--- src/rtl/regdst_sel_pipe.sv ---
// regdst_sel_pipe: buffered writeback destination-register selector with a DEPTH-entry valid/ready FIFO.
// Optional ZERO_REG_SUPPRESS_EN: clear the stored regwrite flag when the selected index is 0.
module regdst_sel_pipe #(
    parameter int WIDTH      = 5,
    parameter int N_ENTRADAS = 4,
    parameter int SEL_W      = 2,
    parameter int DEPTH      = 2
) (
    input  logic                        clk,
    input  logic                        reset_n,
    input  logic [N_ENTRADAS*WIDTH-1:0] entradas,
    input  logic [SEL_W-1:0]            seletor,
    input  logic                        escreve_in,
    input  logic                        in_valid,
    output logic                        in_ready,
    output logic [WIDTH-1:0]            saida,
    output logic                        escreve_out,
    output logic                        out_valid,
    input  logic                        out_ready,
    input  logic                        flush,
    output logic [$clog2(DEPTH):0]      ocupacao,
    output logic                        erro_sel
);
    localparam int PTR_W = $clog2(DEPTH);
    localparam int OCC_W = PTR_W + 1;
    localparam logic [OCC_W-1:0] OCC_ONE  = OCC_W'(1);
    localparam logic [OCC_W-1:0] OCC_LAST = OCC_W'(DEPTH - 1);

    typedef enum logic [1:0] {VAZIO, PARCIAL, CHEIO} state_t;

    state_t             state_q, state_d;
    logic [PTR_W-1:0]   wr_ptr_q, wr_ptr_d, rd_ptr_q, rd_ptr_d;
    logic [OCC_W-1:0]   ocup_q, ocup_d;
    logic               erro_q, erro_d;
    logic [WIDTH:0]     mem_q [DEPTH];
    logic [WIDTH-1:0]   sel_idx;
    logic               sel_ok, esc_new, push, pop;
    logic [WIDTH:0]     head;

    always_comb begin
        sel_idx = '0;
        sel_ok  = 1'b0;
        for (int i = 0; i < N_ENTRADAS; i++) begin
            if (seletor == SEL_W'(i)) begin
                sel_idx = entradas[i*WIDTH +: WIDTH];
                sel_ok  = 1'b1;
            end
        end
`ifdef ZERO_REG_SUPPRESS_EN
        esc_new = sel_ok & escreve_in & (|sel_idx);
`else
        esc_new = sel_ok & escreve_in;
`endif
    end

    assign in_ready  = (state_q != CHEIO);
    assign out_valid = (state_q != VAZIO);
    assign push      = in_valid & in_ready & ~flush;
    assign pop       = out_valid & out_ready & ~flush;

    always_comb begin
        wr_ptr_d = flush ? '0 : push ? wr_ptr_q + PTR_W'(1) : wr_ptr_q;
        rd_ptr_d = flush ? '0 : pop ? rd_ptr_q + PTR_W'(1) : rd_ptr_q;
        ocup_d   = flush ? '0 : (push && !pop) ? ocup_q + OCC_ONE
                 : (pop && !push) ? ocup_q - OCC_ONE : ocup_q;
        erro_d   = flush ? 1'b0 : erro_q | (push & ~sel_ok);
        state_d  = state_q;
        unique case (state_q)
            VAZIO:   state_d = push ? PARCIAL : VAZIO;
            PARCIAL: state_d = (push && !pop && ocup_q == OCC_LAST) ? CHEIO
                             : (pop && !push && ocup_q == OCC_ONE) ? VAZIO : PARCIAL;
            CHEIO:   state_d = pop ? PARCIAL : CHEIO;
            default: state_d = VAZIO;
        endcase
        if (flush) state_d = VAZIO;
    end

    always_ff @(posedge clk or negedge reset_n) begin
        if (!reset_n) begin
            state_q  <= VAZIO;
            wr_ptr_q <= '0;
            rd_ptr_q <= '0;
            ocup_q   <= '0;
            erro_q   <= 1'b0;
        end else begin
            state_q  <= state_d;
            wr_ptr_q <= wr_ptr_d;
            rd_ptr_q <= rd_ptr_d;
            ocup_q   <= ocup_d;
            erro_q   <= erro_d;
        end
    end

    // Storage is deliberately left out of reset; occupancy alone decides what is valid.
    always_ff @(posedge clk) begin
        if (push) mem_q[wr_ptr_q] <= {esc_new, sel_idx};
    end

    assign head        = mem_q[rd_ptr_q];
    assign saida       = out_valid ? head[WIDTH-1:0] : '0;
    assign escreve_out = out_valid & head[WIDTH];
    assign ocupacao    = ocup_q;
    assign erro_sel    = erro_q;
endmodule

--- config.mk ---
export PLATFORM = asap7
export DESIGN_NAME = regdst_sel_pipe
export DESIGN_NICKNAME = d
export VERILOG_FILES = /design/src/rtl/regdst_sel_pipe.sv
export SDC_FILE = /design/constraint.sdc
export NUM_CORES = 1
export LEC_CHECK = 0
export BUFFER_PORTS_ARGS = -buffer_cell BUFx4_ASAP7_75t_R
export CAP_MARGIN = 20
export CORE_MARGIN = 1
export CORE_UTILIZATION = 45
export CORNER = BC
export CTS_CLUSTER_DIAMETER = 10
export DETAILED_ROUTE_END_ITERATION = 12
export PLACE_DENSITY_LB_ADDON = 0.08
export SYNTH_ARGS = -nofsm -noshare
export SYNTH_HDL_FRONTEND = slang
export SYNTH_SLANG_ARGS = --single-unit
--- constraint.sdc ---
# times in ps, capacitances in fF
create_clock -name clk -period 210 [get_ports clk]
set_clock_uncertainty 10 [all_clocks]
set_input_delay 21 -clock clk [delete_from_list [all_inputs] [get_ports clk]]
set_output_delay 21 -clock clk [all_outputs]
set_load 5 [all_outputs]
==> results of run 1 <==
synth_stat cells, drive strengths merged:
cell        n  area, µm²
INV        25      1.137
AO21       19      1.662
NAND2      17      1.487
DFFHQN     12      3.499
OA211      12      1.400
BUF         8     0.7144
OA21        8     0.8165
DFFASRHQN   7      2.654
NOR2        7     0.6124
AOI21       6     0.6998
OAI21       5     0.5832
AND3        3     0.2624
OR3         3     0.2624
AND2        2     0.1750
AND5        2     0.2333
OR4         2     0.2041
XNOR2       2     0.3208
AND4        1     0.1021
AO211       1     0.2333
AOI211      1     0.1750
NAND3       1     0.1604
OR5         1     0.1166
TIEHI       1    0.04374
layer usage:
metal  global-route usage [%]  share of wire (%)  vias to the layer above
M7                          0                  0                        -
M6                          0                  0                        0
M5                      2.513                4.7                        0
M4                      3.071                 10                       20
M3                      11.56                 44                       74
M2                      14.04                 40                      736
M1                          -                  -                      584
flip-flops by register name, summed over array words and instances, names as in the netlist:
signal and count:
erro_sel 1, state_q 2, ocupacao 2, rd_ptr_q 1, wr_ptr_q 1, mem_q 12
cells by family after synthesis:
kind of cell    after synthesis
compound gates               52
xor+xnor                      2
buf+inv                      33
flops                        19
other cells                   1
simple gates                 39
cells in the final DEF, fill, tap and decap left out, types with 7 or more instances in the layout:
cell	Yosys	final
AO21x1	19	19
BUFx4	0	38
DFFASRHQNx1	7	7
OA21x2	8	8
INVx1	24	25
DFFHQNx1	12	12
NOR2x1	7	7
NAND2x1	17	16
OA211x2	12	12
TIEHIx1	1	7
BUFx2	5	9
worst max-delay path: cells and delay by family, from the launching register on:
kind / cells / cell delay [ps]
buffers and inverters: 1 / 22
and+or+nand+nor: 1 / 21
AOI/OAI and AO/OA: 1 / 33
DFF: 1 / 57
final cells by class:
type / count / area [µm²]
tap: 44 / 1.283
timing repair buffer: 48 / 4.724
clock buffer: 3 / 0.2187
multi-input combinational: 93 / 9.564
sequential: 19 / 6.153
clock inverter: 1 / 0.04374
tie: 7 / 0.3062
fill: 208 / 13.46
inverter: 25 / 1.137
worst max-delay path by stage:
stage / depth (start not counted) / slack (ps) / from / endpoint
floorplan: 6 / 38 / state_q[0] / ocupacao[0]
global placement: 4 / 35 / state_q[1] / ocupacao[1]
detailed placement: 4 / 32 / state_q[1] / ocupacao[1]
CTS: 3 / 2 / rd_ptr_q / saida[3]
global route: 3 / 2 / state_q[1] / saida[3]
finish: 3 / 9 / state_q[1] / saida[3]
power groups by stage:
stage / registers, W / logic (W) / clock network (W)
2_1_floorplan: 0.000183 / 0.000125 / 0
3_3_place_gp: 0.000188 / 0.000163 / 0
3_5_place_dp: 0.000188 / 0.000165 / 0
4_1_cts: 0.000184 / 0.000167 / 0.0000648
5_1_grt: 0.000183 / 0.000178 / 0.0000674
6_report: 0.000181 / 0.000171 / 0.0000641
per-stage QoR:
step	std cells	hold slack (ps)
2_1_floorplan	152	-5.904
3_3_place_gp	229	15.38
3_5_place_dp	229	15.91
4_1_cts	239	2.645
5_1_grt	240	1.235
6_report	240	2.315
what timing repair did:
item                                    in CTS  in global routing
resized for setup                            1                  0
endpoints found under the setup margin       1                  6
hold buffers                                 6                  0
endpoints found under the hold margin        9                  0
setup buffers                                0                  1
==> results_dict.tcl, run 1 <==
set metrics [dict create \
    status "finished, final reports clean" \
    hold_class "input pin to register" \
    switching_share_pct 34.58 \
    core_area_um2 36.89 \
    clkPwrFrac_pct 15.4 \
    die_w_um 8.245 \
    drtAntennaViolNets 0 \
    timing.setup.tns_ps 0 \
    dr.pass1.iters 2 \
    path_cells "NAND2x2 > OA211x2 > BUFx4" \
    setup_ws_ps 8.575 \
    path_clk_slew_ps 25 \
    r2r-start "state_q[1]" \
    cellLeakagePower_nw 13.11 \
    crit_fanout 12 \
    maxCapViolations 0 \
    r2r_cells 3 \
    holdPathEnd "erro_sel" \
    die-area_um2 67.98 \
    crit_type "register to output pin" \
    cts_buffers 3 \
    drt-initial-drc-count 14 \
    p_sw_w 0.0001437 \
    p_seq_share_pct 43.6 \
    cts_sinks 19 \
    stdcell_area_um2 23.43 \
    yosys_register_bits 19 \
    vias_per_cell 5.892 \
    rsz0062_at_grt "false" \
    post-route-util_pct 63.52 \
    period_minus_slack_ps 201.4 \
    io_buffers 38 \
    grt_start_max_net_pins 21 \
    ir_drop_uv 4403 \
    fmax_ghz 4.965 \
    die_y_um 8.245 \
    ctsRootBufferMaster "BUFx2" \
    syn_inst 146 \
    syn_area_per_cell_um2 0.1202 \
    finalHoldViolCount 0 \
    critPathRequiredTime_ps 179 \
    worst_setup_path_start_kind "register" \
    synth_seq_area_share_pct 35.05 \
    synth-xor-area-share_pct 1.827 \
    synth-simple-area-share_pct 20.60 \
    cts.htree.levels 1 \
    worst_slew_pin_slew_ps 61.31 \
    grt_pass1_wl_um 566 \
    rrSetupSlack_ps 32 \
    synth_compound_area_share_pct 31.73 \
    cts_max_path_buffers 2 \
    m4WireLength_um 34 \
    min_from "flush" \
    combPwrFrac_pct 41.0 \
    r2r_end "mem_q[0][5]" \
    synth_fa_ha_area_share_pct 0 \
    synth_cell_types 27 \
    finalMaxSlewViolations 0 \
    drt-wirelength-per-cell_um 1.421 \
    antennaDiodeCount 0 \
    area_growth_pct 33.47 \
    power_w 0.0004157 \
    grt_use_total_pct 6.333 \
    fin_crit_sh_pct 95.92 \
    gr-total-overflow 0 \
    grt_pass1_vias 1355 \
    nNetsFinal 225 \
    place_ws_ps 32.01 \
    drive_gt1_share_pct 39.80 \
    netlist_area_um2 17.55 \
    worstSetupEndpointType "output pin" \
    dpl_cell_area_um2 22.53 \
    clk_latency_ps 35 \
    cts_tree "done" \
    rows 22 \
    wl_m3_um 151 \
    finalSetupViolations 0 \
    synth_warnings 1 \
    slowest_stage "DFFASRHQNx1" \
    cp.arrival_ps 170 \
    power_density_nw_per_um2 17740 \
    gp_congestion 0.4986 \
    relSlewSlack_pct 80.84 \
    m2Wirelength_um 138 \
    route.detailed.drc 0 \
    io_pins 39 \
    power.internal_w 0.0002720 \
    vias 1414 \
    initial_core_util_pct 47.59 \
    max_stage_delay_ps 57 \
    drt-total-wl_um 341 \
    whs_path_depth 3 \
    post-dp-hpwl_um 284.4 \
    synth_comb_area_leader "compound AO/OA/AOI/OAI gates" \
]
Note: power is estimated with default switching activity, not from simulation.
==> inputs of run 2 (changes only) <==
Settings changed: CORE_UTILIZATION 45 to 52.
==> run 2 against run 1 <==
  * First-iteration DRC count grew 140%
  * Sequential share of layout area about the same
  * Wire length increased by 2.3%
  * Global-route usage up 1.3 points
  * Power grew 1.0%
  * Clock-buffer cell count did not move
  * Setup slack lost 2.2 ps
  * Die area is 10% lower
  * Critical path type unchanged
  * Largest power group unchanged
  * Highest routed layer unchanged
==> results_dict.tcl, run 2 (same netlist as run 1, synthesis figures left out) <==
set metrics [dict create \
    r2r_cells 5 \
    finalHoldViolCount 0 \
    cts_buffers 3 \
    route.detailed.drc 0 \
    ctsRootBufferMaster "BUFx2" \
    drt-wirelength-per-cell_um 1.466 \
    period_minus_slack_ps 203.6 \
    crit_family "flip-flops" \
    final_common_cell "BUFx4" \
    die-area_um2 61.00 \
    post-route-util_pct 71.38 \
    cp_num_cells 3 \
    slowest_stage "DFFASRHQNx1" \
    top_register "mem_q" \
    path_cells "NAND2x2 > OA211x2 > BUFx4" \
    grt_start_max_net_pins 21 \
    die_y_um 7.810 \
    status "finished, final reports clean" \
    cp-endpoint "saida[3]" \
    cts_max_path_buffers 2 \
    relSlewSlack_pct 79.55 \
    maxCapViolations 0 \
    nNetsFinal 225 \
    worstPathBufferInverterCount 1 \
    io_pins 39 \
    final_cell_mix "BUFx4 (38), INVx1 (24), AO21x1 (19)" \
    place_inst 225 \
    cp.arrival_ps 173 \
    vias_per_cell 5.786 \
    vias 1377 \
    cts_sinks 19 \
    cts_tree "done" \
    worst_slew_pin_slew_ps 65.43 \
    drive_gt1_share_pct 40.31 \
    r2r-start "state_q[0]" \
    r2r_end "mem_q[0][5]" \
    io_buffers 38 \
    path_clk_slew_ps 27 \
    largest_reg_flops 12 \
    cts.htree.levels 1 \
    dr.pass1.iters 4 \
    ir_drop_uv 10690 \
    grt_use_total_pct 7.668 \
    initial_core_util_pct 53.58 \
    area_growth_pct 33.22 \
    worstSetupStartpoint "state_q[1]" \
    fmax_ghz 4.911 \
    stdcell_area_um2 23.39 \
    fin_crit_sh_pct 96.96 \
    critPathRequiredTime_ps 179 \
    drtAntennaViolNets 0 \
    timing.setup.tns_ps 0 \
    clk_latency_ps 36 \
    hold_ws_ps 0.5152 \
    grt_pass1_vias 1361 \
    gr-total-overflow 0 \
    finalMaxSlewViolations 0 \
    rows 21 \
    die_w_um 7.810 \
    rsz0062_at_grt "false" \
    worstSetupEndpointType "output pin" \
    core_area_um2 32.76 \
    max_stage_delay_ps 57 \
    power_density_nw_per_um2 17960 \
    post-dp-hpwl_um 269.3 \
    crit_type "register to output pin" \
    finalSetupViolations 0 \
    worst_setup_path_start_kind "register" \
    cellLeakagePower_nw 13.07 \
    grt_pass1_wl_um 585 \
    gp_congestion 0.5175 \
    crit_fanout 12 \
    dpl_cell_area_um2 22.29 \
    instances_no_fill 238 \
    drt-total-wl_um 349 \
    hold_class "input pin to register" \
    drt-initial-drc-count 34 \
    rrSetupSlack_ps 15 \
    antennaDiodeCount 0 \
]
==> run 2: timing repair <==
| action | CTS | global route |
|---|---|---|
| hold buffers | 7 | 0 |
| setup buffers | 2 | 0 |
| hold endpoints to repair | 10 | 0 |
| endpoints found under the setup margin | 7 | 0 |
| gates resized for setup | 1 | 0 |
==> run 2: through the flow <==
step	setup slack [ps]	total power, W
detailed placement	15.64	0.0003500
floorplan	37.80	0.0003079
global route	2.609	0.0004320
global placement	17.92	0.0003476
finish	6.389	0.0004200
CTS	6.566	0.0004213
==> run 2: area by class of cell <==
class / count / area (µm²)
repair buffers: 48 / 4.709
clock inverters: 1 / 0.07290
fillers: 191 / 9.375
flip-flops and latches: 19 / 6.153
clock buffers: 3 / 0.2187
inverters: 25 / 1.137
tie cells: 7 / 0.3062
well taps: 42 / 1.225
multi-input cells: 93 / 9.564
==> run 2: worst min-delay path by stage <==
stage | startpoint | to | depth (start not counted)
floorplan | reset_n | erro_sel | 0
global placement | reset_n | state_q[1] | 1
detailed placement | reset_n | state_q[1] | 1
CTS | flush | erro_sel | 3
global route | flush | erro_sel | 3
finish | flush | erro_sel | 3
==> run 2: worst reg2reg max path, stage by stage, from the launching register on <==
cell         delay (ps)
DFFASRHQNx1          53
BUFx3                22
INVx1                 7
OA211x2              36
NAND2x1              39
AO21x1               21
==> run 2: report_power, final <==
group | internal [W] | total [W] | leakage (nW) | switching (W)
Combinational | 0.0000895 | 0.000169 | 10.4 | 0.0000797
Clock | 0.0000222 | 0.0000698 | 0.179 | 0.0000476
Sequential | 0.000161 | 0.000181 | 2.52 | 0.0000197
==> run 2: layer usage <==
metal  share of wire, %  up-vias  global-route usage, %  wire, µm
M2                   37      702                  15.78       129
M7                    0        -                      0         0
M1                    -      584                      -         -
M3                   47       72                  15.15       163
M5                  4.6        0                  3.170        16
M6                    0        0                      0         0
M4                   11       19                  3.681        39
==> inputs of run 3 (changes only) <==
Settings changed: ABC_AREA set to 1, CORE_UTILIZATION 52 to 53.
==> run 3 against run 2 <==
  * Non-clock buffer count fell by 3
  * Power fell by 5.6%
  * Global-route usage fell by 0.57 points
  * Critical path depth did not move
  * Die area rose by 1.2%
  * Sequential power fell by 3%
  * Clock power fell by 11%
  * Setup slack improved by 3.8 ps
  * Final area rose by 1.6%
  * Sequential share of layout area fell by 0.42 points
  * Register-to-register slack improved by 4 ps
  * Critical endpoint is now saida[0]
==> results_dict.tcl, run 3 <==
set metrics [dict create \
    status "finished, final reports clean" \
    worst_slew_pin_slew_ps 51.88 \
    power.internal_w 0.0002540 \
    grt_pass1_wl_um 563 \
    top_register "mem_q" \
    async_flop_share_pct 36.84 \
    p_sw_w 0.0001423 \
    grt_use_total_pct 7.101 \
    setup_ws_ps 10.21 \
    worst_setup_path_start_kind "register" \
    crit_fanout 9 \
    wl_m3_um 149 \
    hold_class "input pin to register" \
    dr.pass1.iters 2 \
    switching_share_pct 35.91 \
    synth_cell_types 29 \
    post-dp-hpwl_um 275.7 \
    relSlewSlack_pct 83.79 \
    ir_drop_uv 11840 \
    netlist_area_um2 18.18 \
    maxCapViolations 0 \
    synth_warnings 1 \
    io_buffers 38 \
    die_w_um 7.856 \
    rows 21 \
    synth.cells.most_frequent "INVx1 (20), NAND2x1 (20), OAI21x1 (18), DFFHQNx1 (12), NOR2x1 (11)" \
    clkPwrFrac_pct 15.7 \
    cts_buffers 3 \
    cts_resized 0 \
    drt-total-wl_um 321 \
    r2r_cells 7 \
    initial_core_util_pct 55.50 \
    cts_max_path_buffers 2 \
    worstSetupEndpointType "output pin" \
    synth_area_leaders "DFFHQNx1 (19%), DFFASRHQNx1 (15%), OAI21x1 (12%)" \
    antennaDiodeCount 0 \
    r2r-start "state_q[1]" \
    ys.flop_type "DFFHQNx1" \
    cts_sinks 19 \
    combPwrFrac_pct 40.0 \
    largest_reg_flops 12 \
    vias_per_cell 5.532 \
    gp_congestion 0.4726 \
    place_ws_ps 20.69 \
    cp.arrival_ps 169 \
    synth_top_cell_area_share_pct 19.25 \
    yosys_register_bits 19 \
    r2r_end "mem_q[1][4]" \
    m4WireLength_um 34 \
    final_common_cell "BUFx4" \
    whs_path_depth 3 \
    ctsRootBufferMaster "BUFx2" \
    io_pins 39 \
    m2Wirelength_um 122 \
    nNetsFinal 222 \
    syn_inst 143 \
    critPathRequiredTime_ps 179 \
    cellLeakagePower_nw 13.76 \
    power_density_nw_per_um2 16680 \
    vias 1300 \
    core_area_um2 32.76 \
    cp-endpoint "saida[0]" \
    grt_pass1_vias 1309 \
    cts_tree "done" \
    drive_gt1_share_pct 37.31 \
    cts.htree.levels 1 \
    drt-initial-drc-count 18 \
    rsz0062_at_grt "false" \
    topRoutingLayerUsed "M5" \
    grt_start_max_net_pins 14 \
    die_y_um 7.856 \
    crit_type "register to output pin" \
    syn_area_per_cell_um2 0.1271 \
    final_cell_mix "BUFx4 (38), INVx1 (21), NAND2x1 (20)" \
    worstSetupStartpoint "state_q[0]" \
    fin_crit_sh_pct 95.14 \
    synth.largest_area_cell "DFFHQNx1" \
    path_clk_slew_ps 24 \
    area_growth_pct 30.72 \
    fmax_ghz 5.005 \
    gr-total-overflow 0 \
    drt-wirelength-per-cell_um 1.366 \
    finalHoldViolCount 0 \
    rrSetupSlack_ps 19 \
    finalMaxSlewViolations 0 \
    drtAntennaViolNets 0 \
    timing.setup.tns_ps 0 \
    route.detailed.drc 0 \
    p_seq_share_pct 44.3 \
    period_minus_slack_ps 199.8 \
    die-area_um2 61.72 \
    synth_seq_area_share_pct 33.84 \
    clk_latency_ps 33 \
    finalSetupViolations 0 \
]
## run 3: cell families after synthesis
group / count (synthesis) / synth area share (%)
AO/OA/AOI/OAI: 42 / 26.06
XOR/XNOR: 3 / 2.807
AND/OR/NAND/NOR: 50 / 27.43
buffers and inverters: 28 / 9.623
other: 1 / 0.2406
flip-flops: 19 / 33.84
## run 3: routing by layer
layer | GRT usage, % | up-vias
M1 | - | 551
M2 | 15.52 | 666
M3 | 13.72 | 64
M4 | 3.611 | 19
M5 | 2.089 | 0
M6 | 0 | 0
M7 | 0 | -
## run 3: timing repair
item | 4_1_cts | 5_1_grt
setup buffers | 0 | 1
endpoints found under the hold margin | 11 | 0
setup endpoints to repair | 0 | 6
hold buffers | 5 | 0
## run 3: power by group through the flow
stage | Sequential [W] | Clock [W] | Combinational, W
after floorplan | 0.000179 | 0 | 0.000119
after global placement | 0.000182 | 0 | 0.000152
after detailed placement | 0.000182 | 0 | 0.000154
after CTS | 0.000177 | 0.0000630 | 0.000156
after global routing | 0.000177 | 0.0000671 | 0.000165
final | 0.000175 | 0.0000624 | 0.000159
## run 3: stage by stage
step           hold slack, ps  cell area (µm²)   power, W  util, %  cells
4_1_cts                0.5662            23.62  0.0003967    72.10    234
2_1_floorplan          -5.904            18.44  0.0002983        -    149
6_report               0.4936            23.77  0.0003964    72.54    235
5_1_grt                0.1201            23.77  0.0004093    72.54    235
3_3_place_gp            15.10            22.99  0.0003336    70.18    225
3_5_place_dp            15.14            22.99  0.0003357    70.18    225
## run 3: layout make-up
cell class	count	area, µm²
inverter	23	1.108
multi-input combinational	95	10.24
sequential	19	6.153
tap	42	1.225
fill	183	8.996
clock buffer	3	0.2187
timing repair buffer	45	4.476
tie	7	0.3062
clock inverter	1	0.04374
## run 3: worst min path at each step
stage                       from           to  slack (ps)
floorplan                reset_n     erro_sel          -6
global placement         reset_n  ocupacao[0]          15
detailed placement       reset_n  ocupacao[0]          15
CTS                 entradas[16]  mem_q[0][1]         0.6
global route        entradas[18]  mem_q[1][3]         0.1
finish              entradas[16]  mem_q[0][1]         0.5
## run 3: worst max-delay path, stage by stage, from the launching register on
cell and delay, ps:
DFFASRHQNx1 61, NAND2x2 27, OA211x2 24, BUFx4 21
